[src/rtl/keypad_defs.sv]
// keypad_defs: shared keypad constants and entry FSM encodings
package keypad_defs;
  localparam logic [3:0] BCD_NONE = 4'hF;
  localparam logic [3:0] BCD_MAX = 4'd9;
  localparam int N_DIGITS_DEF = 4;
  typedef enum logic [1:0] {EMPTY, ENTRY, FULL} entry_state_e;
endpackage

[src/rtl/bcd_entry_buffer_sync.sv]
// sync_rise_detect: multi-stage synchroniser with rising-edge pulse on bit 0
module sync_rise_detect #(
  parameter int WIDTH = 5,
  parameter int SYNC_STAGES = 2
) (
  input  logic             clk,
  input  logic             rstn,
  input  logic [WIDTH-1:0] d,
  output logic [WIDTH-2:0] data,
  output logic             rise
);
  logic [WIDTH-1:0] stg [SYNC_STAGES];
  logic prev;
  always_ff @(posedge clk or negedge rstn)
    if (!rstn) begin
      for (int i = 0; i < SYNC_STAGES; i++) stg[i] <= '0;
      prev <= 1'b0;
    end else begin
      stg[0] <= d;
      for (int i = 1; i < SYNC_STAGES; i++) stg[i] <= stg[i-1];
      prev <= stg[SYNC_STAGES-1][0];
    end
  assign data = stg[SYNC_STAGES-1][WIDTH-1:1];
  assign rise = stg[SYNC_STAGES-1][0] & ~prev;
endmodule

[src/rtl/bcd_entry_buffer.sv]
// bcd_entry_buffer: collects synchronised keypad digits and submits them as a code
module bcd_entry_buffer
  import keypad_defs::*;
#(
  parameter int N_DIGITS = N_DIGITS_DEF,
  parameter int SYNC_STAGES = 2
) (
  input  logic                            clk,
  input  logic                            rstn,
  input  logic [3:0]                      bcd,
  input  logic                            valid_data,
  input  logic                            enter,
  input  logic                            clear,
  output logic [4*N_DIGITS-1:0]           digits,
  output logic [$clog2(N_DIGITS+1)-1:0]   count,
  output logic                            full,
  output logic [4*N_DIGITS-1:0]           code,
  output logic                            code_valid
);
  localparam int CNT_W = $clog2(N_DIGITS+1);
  localparam int W = 4*N_DIGITS;
  localparam logic [W-1:0] ALL_NONE = {N_DIGITS{BCD_NONE}};
  entry_state_e state_q, state_d;
  logic [W-1:0] digits_q, digits_d, code_q, code_d;
  logic [CNT_W-1:0] count_q, count_d, count_inc;
  logic code_valid_q, code_valid_d;
  logic [3:0] bcd_s;
  logic digit_ev, enter_q, clear_q, enter_ev, clear_ev;
  sync_rise_detect #(.WIDTH(5), .SYNC_STAGES(SYNC_STAGES)) u_sync (
    .clk(clk), .rstn(rstn), .d({bcd, valid_data}), .data(bcd_s), .rise(digit_ev)
  );
  assign enter_ev = enter & ~enter_q;
  assign clear_ev = clear & ~clear_q;
  assign count_inc = count_q + CNT_W'(1);
  // priority: clear, then enter (only with something held), then digit
  always_comb begin
    state_d = state_q;
    digits_d = digits_q;
    count_d = count_q;
    code_d = code_q;
    code_valid_d = 1'b0;
    if (clear_ev) begin
      state_d = EMPTY;
      digits_d = ALL_NONE;
      count_d = '0;
    end else if (enter_ev && state_q != EMPTY) begin
      code_d = digits_q;
      code_valid_d = 1'b1;
      state_d = EMPTY;
      digits_d = ALL_NONE;
      count_d = '0;
    end else if (digit_ev && bcd_s <= BCD_MAX && state_q != FULL) begin
      digits_d = {digits_q[W-5:0], bcd_s};
      count_d = count_inc;
      state_d = (count_inc == CNT_W'(N_DIGITS)) ? FULL : ENTRY;
    end
  end
  always_ff @(posedge clk or negedge rstn)
    if (!rstn) begin
      state_q <= EMPTY;
      digits_q <= ALL_NONE;
      count_q <= '0;
      code_q <= ALL_NONE;
      code_valid_q <= 1'b0;
      enter_q <= 1'b0;
      clear_q <= 1'b0;
    end else begin
      state_q <= state_d;
      digits_q <= digits_d;
      count_q <= count_d;
      code_q <= code_d;
      code_valid_q <= code_valid_d;
      enter_q <= enter;
      clear_q <= clear;
    end
  assign digits = digits_q;
  assign count = count_q;
  assign full = (count_q == CNT_W'(N_DIGITS));
  assign code = code_q;
  assign code_valid = code_valid_q;
endmodule

[config.mk]
export PLATFORM = ihp-sg13g2
export DESIGN_NAME = bcd_entry_buffer
export DESIGN_NICKNAME = d
export VERILOG_FILES = /design/src/rtl/keypad_defs.sv /design/src/rtl/bcd_entry_buffer_sync.sv /design/src/rtl/bcd_entry_buffer.sv
export SDC_FILE = /design/constraint.sdc
export NUM_CORES = 1
export LEC_CHECK = 0
export ABC_AREA = 1
export BUFFER_PORTS_ARGS = -buffer_cell sg13g2_buf_2
export CAP_MARGIN = 25
export CORE_MARGIN = 17
export CORE_UTILIZATION = 47
export DETAILED_ROUTE_END_ITERATION = 8
export GPL_ROUTABILITY_DRIVEN = 0
export PLACE_DENSITY = 0.68
export SLEW_MARGIN = 20
export SYNTH_ARGS = -nofsm -noshare
export SYNTH_HDL_FRONTEND = slang
export SYNTH_SLANG_ARGS = --single-unit
[constraint.sdc]
create_clock -name clk -period 2.05 [get_ports clk]
set_clock_uncertainty 0.1 [all_clocks]
set_input_delay 0.205 -clock clk [delete_from_list [all_inputs] [get_ports clk]]
set_output_delay 0.205 -clock clk [all_outputs]
set_load 0.05 [all_outputs]
## After elaboration in Yosys (flattened, before gate mapping)

Index checks and enable logic that the tools add are counted.
Widths: inputs -> output; s select.

- $add $sub $neg: 1
- $lt $le $gt $ge: 1
- Equality and inequality tests: 3
- Multiplexer cells: 12
- Bitwise operators: 7
- Reduce and logical (&&, ||, !) cells: 6

Operator list:

| operator | count |
|---|---|
| $mux 16 | 3 |
| $mux 3 | 3 |
| $mux 2 | 4 |
| $eq 3x3->1 const B | 2 |
| $le 4x4->1 const B | 1 |
| $not 1->1 | 4 |
| $add 3x1->3 const B | 1 |
| $and 1x1->1 | 3 |
| $logic_and 1x1->1 | 3 |
| $reduce_bool 3->1 | 1 |
| $mux 1 | 2 |
| $ne 2x2->1 const B | 1 |
| $reduce_and 2->1 | 1 |
| $reduce_bool 2->1 | 1 |

- Flip-flop bits (word level): 51
- Input bits: 9
- Output and inout bits: 37
- Logic and storage cells: 40

## Logic depth before layout (Yosys ltp)

Gate-level depths: netlist of run 1.

- Depth in word-level cells: 7
- Mapped depth: 8
- Depth with buffers taken out: 6

## Modules after synthesis

From an unflattened synthesis of run 1, not the netlist that was laid out.

- Cell total of the unflattened synthesis: 227
- Area, all modules: 3977.2 µm²

Modules (own cells, without submodules):

| module | instances | cells each | area each (µm²) | sequential area each (µm²) |
|---|---|---|---|---|
| bcd_entry_buffer | 1 | 210 | 3391.1 | 1959.6 |
| sync_rise_detect | 1 | 17 | 586.1 | 538.9 |

## Worst setup path after synthesis of run 1

No wires, ideal clock.

- Path type: flip-flop to output port
- Start: reg count_q[2], in the netlist count[2]
- End: out full
- Data arrival time: 898 ps
- Required time: 1745 ps
- Slack: 847 ps
- Stages on the path, launching flop included: 3
- Buffers on the path: 0
- Path through: dfrbpq_1 -> inv_1 -> nor3_1

- Longest elaborated chain between the ends: 1

RTL lines:

| what | line | text |
|---|---|---|
| from (decl) | bcd_entry_buffer.sv:25 | `logic [CNT_W-1:0] count_q, count_d, count_inc;` |
| from (signal assigned) | bcd_entry_buffer.sv:70 | `count_q <= count_d;` |
| $eq 3x3->1 | bcd_entry_buffer.sv:78 | `assign full = (count_q == CNT_W'(N_DIGITS));` |
| to (decl) | bcd_entry_buffer.sv:16 | `output logic full,` |

Every way passes these cells.

## Worst setup path in the final report of run 1

- Start: in clear
- End: reg digits_q[2], in the netlist digits[2]

- Longest elaborated chain between the ends: 2
- Elaborated cells between the ends (all ways): 3
- Classes of those cells: mux: 1; bitwise: 1; reduce/logical: 1

RTL lines:

| what | line | text |
|---|---|---|
| from (decl) | bcd_entry_buffer.sv:13 | `input logic clear,` |
| $and 1x1->1 * | bcd_entry_buffer.sv:33 | `assign clear_ev = clear & ~clear_q;` |
| $reduce_bool 3->1 (no source line) / $mux 16 (equally long branches) | n/a |  |
| to (signal assigned) | bcd_entry_buffer.sv:69 | `digits_q <= digits_d;` |
| to (decl) | bcd_entry_buffer.sv:24 | `logic [W-1:0] digits_q, digits_d, code_q, code_d;` |

Mark *: on every way between the ends. The rest lies on a longest branch, timed or not.
A chain may end at the register's enable or synchronous reset.

==> results of run 1 <==
[sequential cells by signal, indices dropped and copies added, names as in the netlist]
name and cells:
enter_q 1, u_sync.prev 1, state_q 2, u_sync.stg 6, code 16, count 3
clear_q 1, code_valid 1, u_sync.data 4, digits 16
[stage by stage]
stage,total power (W),std cells,hold WS [ns],area (µm²)
after floorplan,0.00160,224,0.0836,4040
after global placement,0.00165,280,0.0842,4330
after detailed placement,0.00165,280,0.0842,4330
after CTS,0.00203,301,0.0592,4600
after global routing,0.00209,301,0.0394,4600
final,0.00202,301,0.0608,4600
[logic make-up after synthesis]
kind of cell,after synthesis
DFF,51
AOI/OAI and AO/OA,17
xor gates and xnor gates,2
and+or+nand+nor,98
buffers and inverters,56
[critical path: stages]
cell           delay (ns)
dlygate4sd3_1        0.36
buf_2                0.08
nand2b_2             0.04
nor2b_2              0.19
buf_2                0.16
buf_1                0.16
nand3_1              0.12
nand2_1              0.05
[worst paths after layout]
path / from / to / slack (ns) / depth (start not counted)
worst max-delay path: clear / digits[2]$_DFFE_PN1P_ / 0.69 / 8
worst max register to register: state_q[0]$_DFFE_PN0P_ / digits[2]$_DFFE_PN1P_ / 0.85 / 7
worst min-delay path: rstn / u_sync.data[3]$_DFF_PN0_ / 0.06 / 1
max in group asynchronous: rstn / digits[11]$_DFFE_PN1P_ / 1.25 / 3
min in group clk: u_sync.stg[9]$_DFF_PN0_ / u_sync.data[3]$_DFF_PN0_ / 0.10 / 0
worst min register to register: u_sync.stg[9]$_DFF_PN0_ / u_sync.data[3]$_DFF_PN0_ / 0.10 / 0
[power groups by stage]
| stage | registers [W] | clock network, W | logic [W] |
|---|---|---|---|
| floorplan | 0.00145 | 0 | 0.000153 |
| global placement | 0.00145 | 0 | 0.000200 |
| detailed placement | 0.00145 | 0 | 0.000202 |
| CTS | 0.00143 | 0.000387 | 0.000210 |
| global route | 0.00143 | 0.000425 | 0.000227 |
| finish | 0.00143 | 0.000377 | 0.000208 |
[final cells by class]
class | instances | area [µm²]
fill | 453 | 3760
sequential | 51 | 2500
multi-input combinational | 117 | 1010
timing repair buffer | 75 | 691
inverter | 44 | 240
clock buffer | 9 | 131
clock inverter | 5 | 27.2
[metal layers]
metal	GRT usage	up-vias
Metal5	0	-
Metal3	0.0865	18
Metal1	-	884
Metal2	0.138	655
Metal4	0	0
[placed cells by master (no fill, tap or decap)]
cell and count:
dfrbpq_1 51, inv_1 49, buf_2 46, nand2_1 42
nand3_1 41, buf_1 22, o21ai_1 17, buf_4 9
dlygate4sd3_1 7, nor2_1 5, nor2_2 4, nand2_2 2
nor3_1 1, nand2b_2 1, nor2b_2 1, nand3b_1 1
xnor2_1 1, xor2_1 1
==> impl_metrics.yaml, run 1 <==
status:
  status: "finished, final reports clean"
sta:
  slew_viol_final: 0
  worstMarginPinSlew_ns: 0.231
  rsz0062_at_grt: "no"
  finalSetupViolations: 0
  drv_fanout: 0
  relSlewSlack: 0.908
  hold_viol_final: 0
  finalCriticalPeriod_ns: 1.36
  setup_ws_ns: 0.690
  fmax_mhz: 735
  fin_crit_sh: 0.664
  setup_tns_ns: 0
placed_design:
  portBuffers: 45
  pre_cts_slack_ns: 0.837
  dp.final_hpwl_mm: 4.49
setup_path:
  critPathKind: "in2reg"
  critPathArrivalTime_ns: 1.37
  cp-end-kind: "flop"
  start_kind: "input port"
  required_ns: 2.06
  crit_fanout: 8
yosys:
  synth_fp_nets: 233
  yosysTopAreaCellShare: 0.619
  synth.distinct_cells: 17
  seq_area_frac_synth: 0.619
  synthFlopType: "dfrbpq_1"
  synth-compound-area-share: 0.0382
  synthTopCellsByCount: "51 x dfrbpq_1, 44 x inv_1, 42 x nand2_1"
  synth_area_um2: 4040
  ys_ff_latch: 51
  yosys_warnings: 1
  synth_comb_area_leader: "simple AND/OR/NAND/NOR gates"
  yosys.area_share.simple: 0.205
  synth.area.top_cells: "dfrbpq_1 62%, nand3_1 9.2%, nand2_1 7.5%"
  avgSynthCellArea_um2: 18.0
  synth_xor_area_frac: 0.00719
  synth_largest_area_cell: "dfrbpq_1"
  synth_cells: 224
  synth.most_common_cell: "dfrbpq_1"
  synthMuxAreaShare: 0
power:
  swShare: 0.186
  p_comb_frac: 0.103
  power_switching_w: 0.000375
  pwr-share-seq: 0.710
  irDropWorstVdd_uv: 2410
  p_leak_nw: 259
  powerDensity_nw_per_um2: 438
  clock_power_share: 0.187
  p_int_w: 0.00164
routing:
  wire_per_inst_um: 19.4
  metal2_length_mm: 3.18
  routed_wl_mm: 5.85
  top_layer_used: "Metal4"
  wl_metal4_um: 70
  routed_via_density: 5.17
  wl_metal3_mm: 2.60
  num_vias: 1557
  drtAntennaViolNets: 0
  route.detailed.drc: 0
  drt_iter0_markers: 88
  drtPass1Iterations: 4
clocking:
  cts.clk_slew.worst_paths_ns: 0.05
  tritoncts: "done"
  ctsResizeCount: 0
  cts_sinks: 51
  cts.htree.levels: 3
  clock_latency_ns: 0.24
  postCtsSetupRepairBufs: 0
  cts_buffer_depth: 2
  hold_buffers: 7
  cts-buffers-inserted: 9
  cts-root-buf: "buf_4"
floorplanning:
  fp.dieArea_um2: 16100
  rows: 24
  core_um2: 8360
  die_w_um: 127
  start_util: 0.483
  taps: 0
  die_h_um: 127
  ios: 46
global_route:
  grt_max_degree: 9
  gr-total-overflow: 0
  grt_first_pass_wirelength_mm: 9.57
  first_global_vias: 1636
  grt_antenna_before_repair: 0
  grt_usage: 0.0546
cells_and_area:
  drive_above_1_share: 0.209
  fin_nets: 307
  utilization: 0.550
  diodes: 0
  syn_to_final_growth_pct: 13.8
min_path:
  hold_path_class: "in2async"
flow_run:
  max-cap-violations: 0
(Power assumes the default switching activity.)
==> run 2, diff against run 1 <==
--- a/config.mk
+++ b/config.mk
@@ -5,14 +5,14 @@
 export SDC_FILE = /design/constraint.sdc
 export NUM_CORES = 1
 export LEC_CHECK = 0
-export ABC_AREA = 1
+export ABC_AREA = 0
 export BUFFER_PORTS_ARGS = -buffer_cell sg13g2_buf_2
 export CAP_MARGIN = 25
 export CORE_MARGIN = 17
 export CORE_UTILIZATION = 47
 export DETAILED_ROUTE_END_ITERATION = 8
 export GPL_ROUTABILITY_DRIVEN = 0
-export PLACE_DENSITY = 0.68
+export PLACE_DENSITY = 0.69
 export SLEW_MARGIN = 20
 export SYNTH_ARGS = -nofsm -noshare
 export SYNTH_HDL_FRONTEND = slang
==> constraint.sdc (replaced) <==
create_clock -name clk -period 1.3 [get_ports clk]
set_clock_uncertainty 0.1 [all_clocks]
set_input_delay 0.13 -clock clk [delete_from_list [all_inputs] [get_ports clk]]
set_output_delay 0.13 -clock clk [all_outputs]
set_load 0.05 [all_outputs]
==> impl_metrics.yaml, run 2 <==
routing:
  num_vias: 1301
  drtAntennaViolNets: 0
  routed_via_density: 5.04
  route.detailed.drc: 0
  routed_wl_mm: 5.56
  drt_iter0_markers: 64
  drtPass1Iterations: 4
  wire_per_inst_um: 21.6
power:
  irDropWorstVdd_uv: 7810
  p_leak_nw: 228
  powerDensity_nw_per_um2: 740
setup_path:
  crit_fanout: 7
  cp-end-kind: "flop"
  cp_cell_sequence: "dlygate4sd3_1 -> buf_2 -> nor2b_2 -> o21ai_1 -> a21oi_2 -> buf_1 -> mux2_2"
  required_ns: 1.31
  slowest_delay_ns: 0.34
  critPathArrivalTime_ns: 1.24
  cp_slowest_cell: "dlygate4sd3_1"
  crit_buf_inv: 3
  crit_family: "buffers and inverters"
  critPathKind: "in2reg"
  start_kind: "input port"
sta:
  hold_viol_final: 0
  worstMarginPinSlew_ns: 0.213
  relSlewSlack: 0.915
  slew_viol_final: 0
  rsz0062_at_grt: "no"
  finalCriticalPeriod_ns: 1.23
  finalSetupViolations: 0
  holdWs_ns: 0.0924
  fmax_mhz: 814
  drv_fanout: 0
  fin_crit_sh: 0.946
  setup_tns_ns: 0
yosys:
  synthTopCellsByCount: "51 x dfrbpq_1, 36 x inv_1, 27 x nand2_1"
  yosys_warnings: 1
  synth_xor_area_frac: 0.00391
  synthFlopType: "dfrbpq_1"
  synth_fp_nets: 188
  synth.distinct_cells: 22
  synth.most_common_cell: "dfrbpq_1"
  seq_area_frac_synth: 0.673
  synth_cells: 179
  synthMuxAreaShare: 0.0962
  yosys.area_share.simple: 0.0938
  ys_ff_latch: 51
  synth-compound-area-share: 0.0552
  synth.area.top_cells: "dfrbpq_1 67%, mux2_1 5.9%, inv_1 5.3%"
  avgSynthCellArea_um2: 20.7
  yosysTopAreaCellShare: 0.673
  synth_largest_area_cell: "dfrbpq_1"
  synth_area_um2: 3710
  synth_comb_area_leader: "multiplexers"
cells_and_area:
  drive_above_1_share: 0.260
  syn_to_final_growth_pct: 20.7
  diodes: 0
  mostFrequentLayoutCell: "dfrbpq_1"
  fin_nets: 264
  layout_common_cells: "51 x dfrbpq_1, 47 x buf_2, 41 x inv_1"
floorplanning:
  start_util: 0.484
  fp.dieArea_um2: 15100
  core_um2: 7680
  die_h_um: 123
  die_w_um: 123
  rows: 23
  taps: 0
  ios: 46
clocking:
  postCtsSetupRepairBufs: 0
  cts_buffer_depth: 2
  cts-buffers-inserted: 9
  cts-root-buf: "buf_4"
  cts_sinks: 51
  clock_latency_ns: 0.23
  cts.htree.levels: 3
  tritoncts: "done"
  cts.clk_slew.worst_paths_ns: 0.05
placed_design:
  dp.final_hpwl_mm: 4.30
  portBuffers: 45
status:
  status: "finished, final reports clean"
global_route:
  gr-total-overflow: 0
  first_global_vias: 1389
  grt_max_degree: 9
  grt_usage: 0.0536
  grt_first_pass_wirelength_mm: 9.06
  grt_antenna_before_repair: 0
flow_run:
  max-cap-violations: 0
min_path:
  hold_path_class: "reg2reg"
==> run 2: cell types whose count changed after synthesis, sizes merged, moves of 8 or more <==
cell and delta:
mux2 +19, a21oi +17, nand3 -40, nand2 -17
o21ai -12, inv -8
==> run 2: path summary, 6_finish.rpt <==
kind,start,end,slack (ns),cells past startpoint
hold / removal,u_sync.stg[5]$_DFF_PN0_,u_sync.stg[0]$_DFF_PN0_,0.09,0
hold reg to reg,u_sync.stg[5]$_DFF_PN0_,u_sync.stg[0]$_DFF_PN0_,0.09,0
setup / recovery,enter,code[4]$_DFFE_PN1P_,0.07,7
setup reg to reg,u_sync.data[2]$_DFF_PN0_,digits[0]$_DFFE_PN1P_,0.12,5
min in group asynchronous,rstn,u_sync.data[1]$_DFF_PN0_,0.15,2
max in group asynchronous,rstn,digits[14]$_DFFE_PN1P_,0.68,3
==> run 2: cell families (layout without fill, tap and decap cells) <==
family	Yosys count	after routing
AO/OA/AOI/OAI	22	22
flip-flops	51	51
multiplexers	19	19
XOR/XNOR	1	1
buffers and inverters	43	122
AND/OR/NAND/NOR	43	43
==> run 2: cell type report <==
type / instances / area (µm²)
fill: 382 / 3200
sequential: 51 / 2500
multi-input combinational: 85 / 925
timing repair buffer: 72 / 704
inverter: 36 / 196
clock buffer: 9 / 131
clock inverter: 5 / 27.2
==> run 2: repair_timing <==
| item | CTS | global route |
|---|---|---|
| hold buffers | 7 | 0 |
| endpoints found under the setup margin | 0 | 0 |
| resized for setup | 0 | 0 |
| endpoints found under the hold margin | 7 | 0 |
==> run 2: power by group <==
part | internal, W | switching, W
logic | 0.000157 | 0.000266
registers | 0.00226 | 0.0000496
clock network | 0.000266 | 0.000318
==> run 2: through the flow <==
stage | setup slack [ns] | instance area [µm²] | power [W] | util | cells
2_1_floorplan | 0.171 | 3710 | 0.00261 | - | 179
3_3_place_gp | 0.181 | 4210 | 0.00275 | 0.548 | 237
3_5_place_dp | 0.141 | 4210 | 0.00275 | 0.548 | 237
4_1_cts | 0.0661 | 4480 | 0.00334 | 0.584 | 258
5_1_grt | 0.00896 | 4480 | 0.00343 | 0.584 | 258
6_report | 0.0708 | 4480 | 0.00332 | 0.584 | 258
==> run 2: routing by layer <==
metal | wire [µm] | track usage
Metal5 | 0 | 0
Metal4 | 41 | 0
Metal3 | 2260 | 0.0776
Metal2 | 3260 | 0.146
==> run 3, diff against run 2 <==
--- a/config.mk
+++ b/config.mk
@@ -16,4 +16,5 @@
 export SLEW_MARGIN = 20
 export SYNTH_ARGS = -nofsm -noshare
 export SYNTH_HDL_FRONTEND = slang
+export SYNTH_HIERARCHICAL = 1
 export SYNTH_SLANG_ARGS = --single-unit
==> impl_metrics.yaml, run 3 <==
clocking:
  cts.clk_slew.worst_paths_ns: 0.05
  cts-root-buf: "buf_4"
  cts-buffers-inserted: 9
  cts_buffer_depth: 2
  ctsResizeCount: 0
  clock_latency_ns: 0.23
  tritoncts: "done"
  cts.htree.levels: 3
  cts_sinks: 51
sta:
  finalCriticalPeriod_ns: 1.22
  worstMarginPinSlew_ns: 0.331
  relSlewSlack: 0.868
  hold_viol_final: 0
  slew_viol_final: 0
  fin_crit_sh: 0.940
  fmax_mhz: 819
  rsz0062_at_grt: "no"
  setup_tns_ns: 0
  drv_fanout: 0
  finalSetupViolations: 0
cells_and_area:
  diodes: 0
  mostFrequentLayoutCell: "dfrbpq_1"
  design_area_um2: 4490
  drive_above_1_share: 0.275
  fin_nets: 264
  layout_common_cells: "51 x dfrbpq_1, 50 x buf_2, 40 x inv_1"
  syn_to_final_growth_pct: 19.8
setup_path:
  critPathKind: "in2reg"
  crit_buf_inv: 3
  cp_cell_sequence: "dlygate4sd3_1 -> buf_2 -> nor2b_2 -> o21ai_1 -> o21ai_1 -> buf_1 -> a21oi_1"
  slowest_delay_ns: 0.36
  start_kind: "input port"
  cp_slowest_cell: "dlygate4sd3_1"
  cpMostUsedCell: "o21ai_1"
  crit_fanout: 8
  cp-end-kind: "flop"
  r2r_slack_ns: 0.10
  required_ns: 1.30
  critPathArrivalTime_ns: 1.22
  crit_family: "buffers and inverters"
yosys:
  synth_area_um2: 3750
  yosysTopAreaCellShare: 0.666
  seq_area_frac_synth: 0.666
  synth.most_common_cell: "dfrbpq_1"
  synth.area.top_cells: "dfrbpq_1 67%, mux2_1 5.8%, nand2_1 5.2%"
  synth.distinct_cells: 21
  avgSynthCellArea_um2: 20.6
  synth_comb_area_leader: "simple AND/OR/NAND/NOR gates"
  synth_xor_area_frac: 0.00774
  synth_fp_nets: 191
  synth_largest_area_cell: "dfrbpq_1"
  synth-compound-area-share: 0.0498
  synthTopCellsByCount: "51 x dfrbpq_1, 35 x inv_1, 27 x nand2_1"
  yosys_warnings: 4
  synth_cells: 182
  yosys.area_share.simple: 0.0953
  synthFlopType: "dfrbpq_1"
  synthMuxAreaShare: 0.0953
  ys_ff_latch: 51
routing:
  routed_wl_mm: 5.52
  route.detailed.drc: 0
  wire_per_inst_um: 21.4
  num_vias: 1341
  drt_iter0_markers: 45
  drtPass1Iterations: 4
  drtAntennaViolNets: 0
  routed_via_density: 5.20
floorplanning:
  rows: 23
  core_um2: 7720
  ios: 46
  start_util: 0.486
  die_h_um: 123
  fp.dieArea_um2: 15200
  die_w_um: 123
  taps: 0
global_route:
  grt_usage: 0.0526
  grt_antenna_before_repair: 0
  grt_first_pass_wirelength_mm: 8.85
  gr-total-overflow: 0
  first_global_vias: 1463
  grt_max_degree: 9
placed_design:
  dp.final_hpwl_mm: 4.17
  dpl_cell_area_um2: 4200
  portBuffers: 45
power:
  irDropWorstVdd_uv: 5700
  p_leak_nw: 225
  powerDensity_nw_per_um2: 741
  power_switching_w: 0.000642
  swShare: 0.193
  p_comb_frac: 0.128
  p_int_w: 0.00269
  clock_power_share: 0.179
  pwr-share-seq: 0.694
min_path:
  hold_path_class: "in2async"
flow_run:
  max-cap-violations: 0
status:
  status: "finished, final reports clean"
-- run 3: cell types whose count changed after synthesis, sizes merged --
cell    previous run  this run
nand4              1         2
inv               36        35
xor2               0         1
o21ai              5         4
a21oi             17        16
nor2               5         6
nand3b             2         1
buf                7        11
-- run 3: stage by stage --
| step | std cells | total power, W | hold WS (ns) | setup slack [ns] | util |
|---|---|---|---|---|---|
| 5_1_grt | 258 | 0.00344 | 0.0197 | 0.0145 | 0.582 |
| 4_1_cts | 255 | 0.00335 | 0.0306 | 0.0350 | 0.579 |
| 3_3_place_gp | 234 | 0.00275 | 0.0839 | 0.139 | 0.544 |
| 3_5_place_dp | 234 | 0.00276 | 0.0842 | 0.128 | 0.544 |
| 6_report | 258 | 0.00333 | 0.0368 | 0.0783 | 0.582 |
| 2_1_floorplan | 182 | 0.00262 | 0.0622 | 0.151 | - |
-- run 3: repair_timing --
| action | CTS | global route |
|---|---|---|
| endpoints found under the hold margin | 7 | 0 |
| hold buffers | 7 | 0 |
| setup endpoints to repair | 0 | 3 |
| setup buffers | 0 | 3 |
-- run 3: power groups by stage --
stage / combinational (W) / clock, W / sequential [W]
5_1_grt: 0.000454 / 0.000670 / 0.00232
4_1_cts: 0.000430 / 0.000611 / 0.00231
6_report: 0.000425 / 0.000594 / 0.00231
3_5_place_dp: 0.000417 / 0 / 0.00234
2_1_floorplan: 0.000277 / 0 / 0.00234
3_3_place_gp: 0.000413 / 0 / 0.00234
-- run 3: layout make-up --
type / instances / area (µm²)
clock buffers: 9 / 131
clock inverters: 5 / 27.2
fillers: 419 / 3230
inverters: 35 / 191
multi-input cells: 85 / 931
flip-flops and latches: 51 / 2500
repair buffers: 73 / 717
-- run 3: worst reg2reg max path, delay by kind of cell, from the launching register on --
| family | cells | stage delay, ns |
|---|---|---|
| simple gates | 2 | 0.35 |
| flops | 1 | 0.19 |
| compound gates | 2 | 0.23 |
| buf+inv | 1 | 0.20 |
-- run 3: cell families (layout without fill, tap and decap cells) --
logic type,after synthesis,in the layout
flip-flops,51,51
AND/OR/NAND/NOR,44,44
buffers and inverters,46,122
multiplexers,19,19
AO/OA/AOI/OAI,20,20
XOR/XNOR,2,2
-- run 3: metal layers --
metal | vias up | GRT usage | routed length [µm]
Metal1 | 754 | - | -
Metal2 | 581 | 0.130 | 2960
Metal3 | 6 | 0.0859 | 2540
Metal4 | 0 | 0 | 27
Metal5 | - | 0 | 0
-- run 3: final timing paths --
path,from,endpoint,cells past startpoint
max,enter,digits[15]$_DFFE_PN1P_,7
min,rstn,digits[0]$_DFFE_PN1P_,1
max reg2reg,u_sync/data[1]$_DFF_PN0_,digits[15]$_DFFE_PN1P_,5
min reg2reg,u_sync/stg[7]$_DFF_PN0_,u_sync/data[1]$_DFF_PN0_,0
max in group asynchronous,rstn,code_valid$_DFF_PN0_,3
min in group clk,u_sync/stg[7]$_DFF_PN0_,u_sync/data[1]$_DFF_PN0_,0
